**config.mk**
```make
export PLATFORM = ihp-sg13g2
export DESIGN_NAME = instr_mem_loader
export DESIGN_NICKNAME = d
export VERILOG_FILES = /design/src/rtl/instr_mem_loader_pkg.sv /design/src/rtl/instr_mem_loader_byte_packer.sv /design/src/rtl/instr_mem_loader.sv
export SDC_FILE = /design/constraint.sdc
export NUM_CORES = 1
export LEC_CHECK = 0
export BUFFER_PORTS_ARGS = -buffer_cell sg13g2_buf_2
export CAP_MARGIN = 20
export CELL_PAD_IN_SITES_DETAIL_PLACEMENT = 1
export CELL_PAD_IN_SITES_GLOBAL_PLACEMENT = 2
export CORE_ASPECT_RATIO = 1.75
export CORE_MARGIN = 20
export CORE_UTILIZATION = 40
export CTS_CLUSTER_DIAMETER = 40
export CTS_CLUSTER_SIZE = 5
export DETAILED_ROUTE_END_ITERATION = 6
export GPL_TIMING_DRIVEN = 0
export MAX_ROUTING_LAYER = Metal4
export PLACE_DENSITY_LB_ADDON = 0.1
export SYNTH_ARGS = -nofsm -noshare
export SYNTH_HDL_FRONTEND = slang
export SYNTH_SLANG_ARGS = --single-unit
```
**constraint.sdc**
```tcl
create_clock -name i_clk -period 4.9 [get_ports i_clk]
set_input_delay 0.735 -clock i_clk [delete_from_list [all_inputs] [get_ports i_clk]]
set_output_delay 0.735 -clock i_clk [all_outputs]
set_load 0.03 [all_outputs]
```
**src/rtl/instr_mem_loader_pkg.sv**
```systemverilog
// rtl/instr_mem_loader_pkg.sv - shared constants for the instruction memory loader
package instr_mem_loader_pkg;

  localparam logic [2:0] S_IDLE   = 3'd0;
  localparam logic [2:0] S_HDR_HI = 3'd1;
  localparam logic [2:0] S_HDR_LO = 3'd2;
  localparam logic [2:0] S_LOAD   = 3'd3;
  localparam logic [2:0] S_FINISH = 3'd4;
  localparam logic [2:0] S_ERROR  = 3'd5;

  localparam int LDR_HDR_W          = 16;
  localparam int LDR_NB_BYTE        = 8;
  localparam int LDR_BYTES_PER_WORD = 32 / LDR_NB_BYTE;

endpackage

```
**src/rtl/instr_mem_loader_byte_packer.sv**
```systemverilog
// rtl/instr_mem_loader_byte_packer.sv - assembles big-endian words from a byte stream
module instr_mem_loader_byte_packer
  import instr_mem_loader_pkg::*;
#(
  parameter int NB_BITS = 32,
  parameter int NB_BYTE = LDR_NB_BYTE
) (
  input  logic               i_clk,
  input  logic               i_rst,
  input  logic               i_clear,
  input  logic               i_byte_valid,
  input  logic [NB_BYTE-1:0] i_byte,
  output logic [NB_BITS-1:0] o_word,
  output logic               o_word_valid
);

  localparam logic [1:0] LAST_BYTE = 2'(LDR_BYTES_PER_WORD - 1);

  logic [1:0]         r_cnt;
  logic [NB_BITS-1:0] r_shift;
  logic [NB_BITS-1:0] r_word;
  logic               r_word_valid;
  logic [NB_BITS-1:0] w_next_shift;

  assign w_next_shift = {r_shift[NB_BITS-NB_BYTE-1:0], i_byte};

  // Word output is registered so it lines up with the write-port timing one cycle after the last byte.
  always_ff @(posedge i_clk or posedge i_rst) begin
    if (i_rst) begin
      r_cnt        <= 2'd0;
      r_shift      <= '0;
      r_word       <= '0;
      r_word_valid <= 1'b0;
    end else begin
      r_word_valid <= 1'b0;
      if (i_clear) begin
        r_cnt   <= 2'd0;
        r_shift <= '0;
      end else if (i_byte_valid) begin
        r_shift <= w_next_shift;
        r_cnt   <= r_cnt + 2'd1;
        if (r_cnt == LAST_BYTE) begin
          r_word       <= w_next_shift;
          r_word_valid <= 1'b1;
        end
      end
    end
  end

  assign o_word       = r_word;
  assign o_word_valid = r_word_valid;

endmodule

```
**src/rtl/instr_mem_loader.sv**
```systemverilog
// rtl/instr_mem_loader.sv - UART-fed program loader for the instruction RAM
module instr_mem_loader
  import instr_mem_loader_pkg::*;
#(
  parameter int NB_BITS   = 32,
  parameter int RAM_DEPTH = 10,
  parameter int NB_BYTE   = 8
) (
  input  logic                 i_clk,
  input  logic                 i_rst,
  input  logic                 i_start,
  input  logic [NB_BYTE-1:0]   i_rx_data,
  input  logic                 i_rx_valid,
  output logic [RAM_DEPTH-1:0] o_mem_addr,
  output logic [NB_BITS-1:0]   o_mem_data,
  output logic                 o_mem_we,
  output logic                 o_cpu_hold,
  output logic                 o_cpu_rst,
  output logic                 o_busy,
  output logic                 o_done,
  output logic                 o_error,
  output logic [RAM_DEPTH:0]   o_word_count
);

  localparam logic [31:0] CAPACITY = 32'd1 << RAM_DEPTH;

  logic [2:0]           r_state;
  logic [LDR_HDR_W-1:0] r_hdr;
  logic [RAM_DEPTH:0]   r_word_count;

  logic                 w_start_accept;
  logic [LDR_HDR_W-1:0] w_hdr_full;
  logic                 w_last_word;
  logic                 w_word_valid;
  logic [NB_BITS-1:0]   w_word;

  assign w_start_accept = i_start && ((r_state == S_IDLE) || (r_state == S_ERROR));
  assign w_hdr_full     = {r_hdr[LDR_HDR_W-1:NB_BYTE], i_rx_data};
  assign w_last_word    = (32'(r_word_count) + 32'd1) == 32'(r_hdr);

  instr_mem_loader_byte_packer #(
    .NB_BITS (NB_BITS),
    .NB_BYTE (NB_BYTE)
  ) u_packer (
    .i_clk        (i_clk),
    .i_rst        (i_rst),
    .i_clear      (w_start_accept),
    .i_byte_valid (i_rx_valid && (r_state == S_LOAD)),
    .i_byte       (i_rx_data),
    .o_word       (w_word),
    .o_word_valid (w_word_valid)
  );

  always_ff @(posedge i_clk or posedge i_rst) begin
    if (i_rst) begin
      r_state      <= S_IDLE;
      r_hdr        <= '0;
      r_word_count <= '0;
    end else begin
      case (r_state)
        S_IDLE, S_ERROR: begin
          if (w_start_accept) begin
            r_state      <= S_HDR_HI;
            r_word_count <= '0;
          end
        end
        S_HDR_HI: begin
          if (i_rx_valid) begin
            r_hdr[LDR_HDR_W-1:NB_BYTE] <= i_rx_data;
            r_state                    <= S_HDR_LO;
          end
        end
        S_HDR_LO: begin
          if (i_rx_valid) begin
            r_hdr <= w_hdr_full;
            if (w_hdr_full == '0)
              r_state <= S_FINISH;
            else if (32'(w_hdr_full) > CAPACITY)
              r_state <= S_ERROR;
            else
              r_state <= S_LOAD;
          end
        end
        S_LOAD: begin
          // Count advances after the write cycle, so the address seen during the write is the old count.
          if (w_word_valid) begin
            r_word_count <= r_word_count + 1'b1;
            if (w_last_word)
              r_state <= S_FINISH;
          end
        end
        S_FINISH: r_state <= S_IDLE;
        default:  r_state <= S_IDLE;
      endcase
    end
  end

  assign o_mem_we     = w_word_valid;
  assign o_mem_data   = w_word;
  assign o_mem_addr   = r_word_count[RAM_DEPTH-1:0];
  assign o_word_count = r_word_count;
  assign o_cpu_hold   = (r_state != S_IDLE);
  assign o_busy       = (r_state != S_IDLE) && (r_state != S_ERROR);
  assign o_error      = (r_state == S_ERROR);
  assign o_done       = (r_state == S_FINISH);
  assign o_cpu_rst    = (r_state == S_FINISH);

endmodule
```
==> results of run 1 <==
cell type report:
cell class | count | area [µm²]
plain buffers | 26 | 230
clock buffers | 17 | 749
clock inverters | 7 | 38.1
fillers | 1138 | 8710
inverters | 35 | 191
multi-input cells | 213 | 2610
flip-flops and latches | 89 | 4360
repair buffers | 105 | 889
cell usage after synthesis:
| master | n | area, µm² |
|---|---|---|
| o21ai_1 | 26 | 236 |
| nor3_2 | 2 | 32.7 |
| xnor2_1 | 8 | 116 |
| nand2b_1 | 6 | 54.4 |
| and2_1 | 2 | 18.1 |
| nor2_1 | 12 | 87.1 |
| a21o_1 | 8 | 102 |
| nor2b_1 | 7 | 63.5 |
| nand2_1 | 14 | 102 |
| a21oi_1 | 6 | 54.4 |
| mux2_1 | 48 | 871 |
| a221oi_1 | 3 | 43.5 |
| nor4_1 | 4 | 43.5 |
| and3_1 | 2 | 25.4 |
| nand3_1 | 12 | 109 |
| buf_2 | 7 | 63.5 |
| nor2_2 | 1 | 10.9 |
| nand4_1 | 3 | 32.7 |
| or2_1 | 1 | 9.07 |
| buf_1 | 15 | 109 |
| buf_4 | 4 | 58.1 |
| or4_1 | 4 | 58.1 |
| and4_1 | 2 | 29.0 |
| xor2_1 | 4 | 58.1 |
| dfrbpq_1 | 89 | 4360 |
| a21oi_2 | 1 | 14.5 |
| nor3_1 | 4 | 36.3 |
| or3_1 | 2 | 25.4 |
| inv_1 | 35 | 191 |
| a22oi_1 | 25 | 271 |
| nor4_2 | 4 | 87.1 |
| or2_2 | 1 | 10.9 |
| nand2_2 | 1 | 10.9 |
tightest hold or removal path, cell delays in order (launching register included):
cell,delay (ns)
dfrbpq_1,0.18
a22oi_1,0.06
inv_1,0.03
power by group:
part	switching, mW	internal [mW]
clock network	0.222	0.492
registers	0.0920	1.27
logic	0.339	0.266
total	0.653	2.03
through the flow:
step | area (µm²) | hold slack [ns] | std cells | setup WS (ns) | total power, mW
2_1_floorplan | 7390 | 0.278 | 363 | 2.42 | 1.76
3_3_place_gp | 8030 | 0.290 | 433 | 1.78 | 1.97
3_5_place_dp | 8280 | 0.298 | 468 | 2.64 | 1.99
4_1_cts | 9070 | 0.307 | 492 | 2.96 | 2.71
5_1_grt | 9070 | 0.323 | 492 | 2.88 | 2.80
6_report | 9070 | 0.307 | 492 | 2.99 | 2.69
registers in the layout (all words and copies together), names as in the netlist:
register and count:
r_hdr 16, u_packer.r_shift 24, u_packer.r_cnt 2, o_word_count 11, r_state 3, u_packer.o_word 32
u_packer.o_word_valid 1
cells by family (layout without fill, tap and decap cells):
family / Yosys count / in the layout / synth area share, %
compound gates: 69 / 69 / 9.76
xor+xnor: 12 / 12 / 2.36
simple gates: 84 / 84 / 11.4
mux: 48 / 48 / 11.8
flops: 89 / 89 / 59.0
buf+inv: 61 / 190 / 5.69
worst paths after layout:
check                      slack [ns]                              from                                to  cells past startpoint
setup / recovery                 2.99            r_state[2]$_DFFE_PP0P_                            o_busy                      6
hold / removal                   0.31  u_packer.r_shift[21]$_DFFE_PP0P_  u_packer.r_shift[21]$_DFFE_PP0P_                      2
setup reg to reg                 3.04            r_state[2]$_DFFE_PP0P_    u_packer.o_word[3]$_DFFE_PP0P_                     11
hold reg to reg                  0.31  u_packer.r_shift[21]$_DFFE_PP0P_  u_packer.r_shift[21]$_DFFE_PP0P_                      2
max in group asynchronous        3.44                             i_rst   u_packer.o_word[31]$_DFFE_PP0P_                      5
min in group asynchronous        0.94                             i_rst       o_word_count[6]$_DFFE_PP0P_                      3
layer usage:
layer / track usage [%] / up-vias / part of all wire, %
Metal1: - / 1597 / -
Metal2: 20.2 / 1477 / 61
Metal3: 10.1 / 18 / 38
Metal4: 0 / 0 / 0.58
Metal5: - / - / 0
==> results.md, run 1 <==
* Row count at between 40 and 50
* Most common cell after layout, fill and taps aside: dfrbpq_1
* Final hold vios at 0
* HPWL after detailed placement at approximately 13 mm
* CTS Buf Count at 17
* Global Route Usage Sum at approximately a tenth
* Die area at ~0.031 mm²
* Fmax at 0.522 GHz
* Synth unique cells at 33
* Final Skew at a little under 0.004 ns
* CP Launch Type: flip-flop
* Crit path capture type: output port
* Pins over their fanout limit at 1
* CP max-delay cell: dfrbpq_1
* Nets at roughly 500
* Failing checks: fanout limit
* Clk Latency, worst-skew pair at ~0.29 ns
* Yosys reg bits at just under 90
* Initial antenna violation count at 0
* Final Wtd Congestion at slightly above 0.6
* Residual DRC at 0
* CP delay by family, top: buffers and inverters
* # hold bufs at CTS at 0
* Syn avg cell area at 20.4 µm²
* Sequential element share of the synthesized area at roughly 60%
* Final setup TNS at 0 ns
* Worst hold path type: flip-flop to flip-flop
* Crit Path Category: flip-flop to output port
* Gate Count Post-Synth at about 360
* Root Buffer: buf_8
* First-pass GRT wire length at about 25 mm
* Clk slew on worst S/H paths at roughly 0.030 ns
* RSZ-0062 raised after global routing: false
* Crit path time final at roughly 1.9 ns
* Critical Path AT at about 1.2 ns
* Post CTS Setup Buffer Count at 0
* Finish-stage setup viols at 0
* Vias at 3,092
* Rel. slew slack at about 86%
* Share of layout cells above drive strength 1 at roughly 22%
* Maximum VDD drop at ~0.0022 V
* Req. time, crit path at ~4.2 ns
* Fin. max-slew vios at 0
* Largest net degree at the start of global routing at 17
* Routed wire per std cell at 32.8 µm
* Port Buf Inserts at 70
* Max Fanout on Critical Path at 8
* Die Y-Extent at 220 µm
* CTS sink cnt at 89
* DRT Wirelength at between 15 and 20 mm
* Ports at 71
* Total global routing overflow at 0
* DR WL Metal3 at ~6.2 mm
* CP Cell Sequence: buf_4, buf_1, or2_1, nand2b_1, nor2b_1, buf_2
* Least-Margin Pin Slew at 0.346 ns
* Core area at ~0.018 mm²
* Vias in the first global route at 3,390
* Die width at 143 µm
* Post-CTS sizing at 0
* Synthesis Warnings at 1
* TritonRoute pass-1 iters at 4
* LEAKAGE at ~560 nW
* CTS Buffer Depth at 2
* Most frequent cells in the layout: dfrbpq_1, buf_2, buf_1
* Max Cap Viol at 0
* Mapped Nets at 375
* TritonCTS clock tree: done
* DRT iter0 DRCs at roughly 110
* PD cells at approximately 300 mW/mm²
* Ant. Diodes at 0
* Starting Density at 41.6%
* H-tree levels at 4
* Metal4 WL at 94 µm
* Slowest cell delay on critical path at ~0.17 ns
* Detailed-route vias per instance at approximately 6.3
* Layout Utilization at roughly half
* Buf/Inv on CP at 3
* Status: finished, violations left
* Final Cycle Share at around two fifths
* Antenna viol nets, final at 0
* Syn-to-layout area delta at 22.7%
* Metal2 Wirelength at around 9.8 mm
* Tap cells at 0
* Synth Cell Area at roughly 0.0074 mm²
Note: power is estimated with default switching activity, not from simulation.
==> run 2, diff against run 1 <==
--- a/config.mk
+++ b/config.mk
@@ -11,7 +11,7 @@
 export CELL_PAD_IN_SITES_GLOBAL_PLACEMENT = 2
 export CORE_ASPECT_RATIO = 1.75
 export CORE_MARGIN = 20
-export CORE_UTILIZATION = 40
+export CORE_UTILIZATION = 39
 export CTS_CLUSTER_DIAMETER = 40
 export CTS_CLUSTER_SIZE = 5
 export DETAILED_ROUTE_END_ITERATION = 6
==> constraint.sdc (replaced) <==
create_clock -name i_clk -period 1.9 [get_ports i_clk]
set_input_delay 0.285 -clock i_clk [delete_from_list [all_inputs] [get_ports i_clk]]
set_output_delay 0.285 -clock i_clk [all_outputs]
set_load 0.03 [all_outputs]
==> run 2 against run 1 <==
The run still ends with fanout limit unresolved. Critical path depth up 5. Worst hold slack worse by 0.10 ns. Cell area is essentially flat. Utilization shrank 1.7 points. Clock power grew to 2.6 times the previous value. Routed wire length is 2.3% higher. First-iteration DRC count rose by 19%. Combinational power rose to 2.6 times the previous value. Via count is 0.26% higher. Die area is 2.0% higher. Critical path type is now flip-flop to flip-flop.
==> results.md, run 2 (synthesis results as in run 1) <==
* TritonCTS clock tree: done (unchanged)
* Critical Path AT at 1.92 ns (was 1.18 ns)
* Rel. slew slack at 87.1% (was 86.2%)
* CTS sink cnt at 89 (unchanged)
* Max Fanout on Critical Path at 8 (unchanged)
* Min-Delay Path Depth at 3 (was 2)
* Highest metal used: Metal4 (unchanged)
* Finish-stage setup viols at 0 (unchanged)
* LEAKAGE at 606 nW (was 565 nW)
* Final hold vios at 0 (unchanged)
* Total global routing overflow at 0 (unchanged)
* Die Y-Extent at 222 µm (was 220 µm)
* # hold bufs at CTS at 0 (unchanged)
* Clk Latency, worst-skew pair at 0.29 ns (about the same)
* H-tree levels at 4 (unchanged)
* Hold path start: i_rx_data[7] (was u_packer.r_shift[21]$_DFFE_PP0P_)
* Tap cells at 0 (unchanged)
* Slowest cell delay on critical path at 0.18 ns (was 0.17 ns)
* CP delay by family, top: buffers and inverters (unchanged)
* CP Cell Sequence: buf_2, buf_1, nand2_1, nor2_1, buf_2, buf_1, nand3_1, buf_2, buf_4, buf_2, mux2_1 (was buf_4, buf_1, or2_1, nand2b_1, nor2b_1, buf_2)
* Least-Margin Pin Slew at 0.325 ns (was 0.346 ns)
* Ant. Diodes at 0 (unchanged)
* CP max-delay cell: buf_1 (was dfrbpq_1)
* Root Buffer: buf_8 (unchanged)
* HPWL after detailed placement at 12.8 mm (was 12.7 mm)
* Initial antenna violation count at 0 (unchanged)
* Fmax at around 0.57 GHz
* Crit path time final at between 1.5 and 2 ns
* Die area at 0.0320 mm² (was 0.0314 mm²)
* Port Buf Inserts at 70 (unchanged)
* Syn-to-layout area delta at 22.8% (was 22.7%)
* Crit path capture type: flip-flop (was output port)
* Share of layout cells above drive strength 1 at 22.8% (was 22.0%)
* Starting Density at 40.1% (was 41.6%)
* CTS Buffer Depth at 2 (unchanged)
* RR Endpoint: u_packer.o_word[3]$_DFFE_PP0P_ (unchanged)
* Global Route Usage Sum at 10.3% (was 10.1%)
* Core area at 0.0184 mm² (was 0.0178 mm²)
* Status: finished, violations left (unchanged)
* Req. time, crit path at 2.07 ns (was 4.16 ns)
* Metal2 Wirelength at 10.1 mm (was 9.84 mm)
* Largest net degree at the start of global routing at 17 (unchanged)
* Worst path depth at 11 (was 6)
* Vias in the first global route at 3,374 (was 3,390)
* Final Wtd Congestion at 0.646 (was 0.619)
* First-pass GRT wire length at 25.1 mm (was 24.5 mm)
* Final Cycle Share at 91.9%
* Clk slew on worst S/H paths at 0.03 ns (about the same)
* Detailed-route vias per instance at 6.30 (was 6.28)
* Pins over their fanout limit at 1 (unchanged)
* Most frequent cells in the layout: dfrbpq_1, buf_2, mux2_1 (was dfrbpq_1, buf_2, buf_1)
* Worst hold endpoint: r_hdr[7]$_DFFE_PP0P_ (was u_packer.r_shift[21]$_DFFE_PP0P_)
* Antenna viol nets, final at 0 (unchanged)
* Maximum VDD drop at 0.00587 V (was 0.00223 V)
* DR WL Metal3 at 6.23 mm (was 6.21 mm)
* DRT iter0 DRCs at 125 (was 105)
* CTS Buf Count at 17 (unchanged)
* Total Power at 6.94 mW (was 2.69 mW)
* Worst hold path type: primary input to flip-flop (was flip-flop to flip-flop)
* Most common cell after layout, fill and taps aside: dfrbpq_1 (unchanged)
* Fin. max-slew vios at 0 (unchanged)
* CP Launch Type: flip-flop (unchanged)
* Vias at 3,100 (was 3,092)
* Worst R2R Setup Slack at 0.15 ns (was 3.04 ns)
* Die width at 144 µm (was 143 µm)
* Max FFs per register at 32 (unchanged)
* Final Skew at 0.00702 ns (was 0.00388 ns)
* DRT Wirelength at 16.5 mm (was 16.1 mm)
* Nets at 499 (unchanged)
* Final setup TNS at 0 ns (unchanged)
* Ports at 71 (unchanged)
* Metal4 WL at 134 µm (was 94 µm)
* Layout filler cell count at 1,186 (was 1,138)
* Routed wire per std cell at 33.6 µm (was 32.8 µm)
* Buf/Inv on CP at 7 (was 3)
* Failing checks: fanout limit (unchanged)
* Crit Reg-Reg Startpoint: r_state[1]$_DFFE_PP0P_ (was r_state[2]$_DFFE_PP0P_)
* Post CTS Setup Buffer Count at 0 (unchanged)
* Post-CTS sizing at 0 (unchanged)
* Most used cell, CP: buf_2
* Max Cap Viol at 0 (unchanged)
* Register-to-Register Path Depth at 11 (unchanged)
* PD cells at 765 mW/mm² (was 296 mW/mm²)
* Row count at 47 (was 46)
* RSZ-0062 raised after global routing: false (unchanged)
* TritonRoute pass-1 iters at 4 (unchanged)
* Residual DRC at 0 (unchanged)
* Crit Path Category: flip-flop to flip-flop (was flip-flop to output port)
run 2: cell count changes in the layout (fill, tap and decap cells not counted):
cell	delta
buf_1	-3
buf_2	+3
inv_1	-1
inv_2	+1
run 2: worst reg2reg max path, stage delays in order (launching register included):
cell and delay (ns):
dfrbpq_1 0.17, buf_2 0.08, buf_1 0.16, nand2_1 0.14
nor2_1 0.08, buf_2 0.10, buf_1 0.18, nand3_1 0.12
buf_2 0.15, buf_4 0.12, buf_2 0.17, mux2_1 0.17
run 2: power breakdown:
group	switching (mW)	total, mW	internal (mW)
clock	0.586	1.86	1.27
sequential	0.238	3.52	3.29
combinational	0.875	1.56	0.688
total	1.70	6.94	5.24
run 2: metal layers:
| layer | vias to the layer above | track usage [%] |
|---|---|---|
| Metal5 | - | - |
| Metal4 | 0 | 0 |
| Metal3 | 22 | 9.45 |
| Metal2 | 1485 | 21.7 |
| Metal1 | 1593 | - |
run 2: cell type report:
type / count / area [µm²] / area share [%]
clock inverters: 7 / 38.1 / 0.420
clock buffers: 17 / 749 / 8.26
multi-input cells: 213 / 2610 / 28.8
plain buffers: 26 / 230 / 2.54
flip-flops and latches: 89 / 4360 / 48.0
repair buffers: 105 / 894 / 9.85
inverters: 35 / 192 / 2.12
run 2: metrics by stage:
| step | worst slack, ns | cell area [µm²] | utilization, % | std cells | hold slack, ns |
|---|---|---|---|---|---|
| after detailed placement | 0.0472 | 8280 | 45.0 | 468 | 0.297 |
| after global placement | 0.211 | 8030 | 43.6 | 433 | 0.291 |
| after CTS | 0.0324 | 9070 | 49.3 | 492 | 0.192 |
| after global routing | 0.00925 | 9080 | 49.3 | 492 | 0.218 |
| final | 0.154 | 9080 | 49.3 | 492 | 0.202 |
| after floorplan | 0.536 | 7400 | - | 363 | 0.278 |
run 2: how the worst max path moves through the flow:
stage | endpoint | from | slack, ns
floorplan | r_state[2]$_DFFE_PP0P_ | o_word_count[1]$_DFFE_PP0P_ | 0.54
finish | u_packer.o_word[3]$_DFFE_PP0P_ | r_state[1]$_DFFE_PP0P_ | 0.15
global route | u_packer.o_word[28]$_DFFE_PP0P_ | r_state[1]$_DFFE_PP0P_ | 0.009
global placement | u_packer.o_word_valid$_DFF_PP0_ | i_rst | 0.21
CTS | u_packer.o_word[28]$_DFFE_PP0P_ | r_state[2]$_DFFE_PP0P_ | 0.03
detailed placement | u_packer.o_word[4]$_DFFE_PP0P_ | r_state[2]$_DFFE_PP0P_ | 0.05
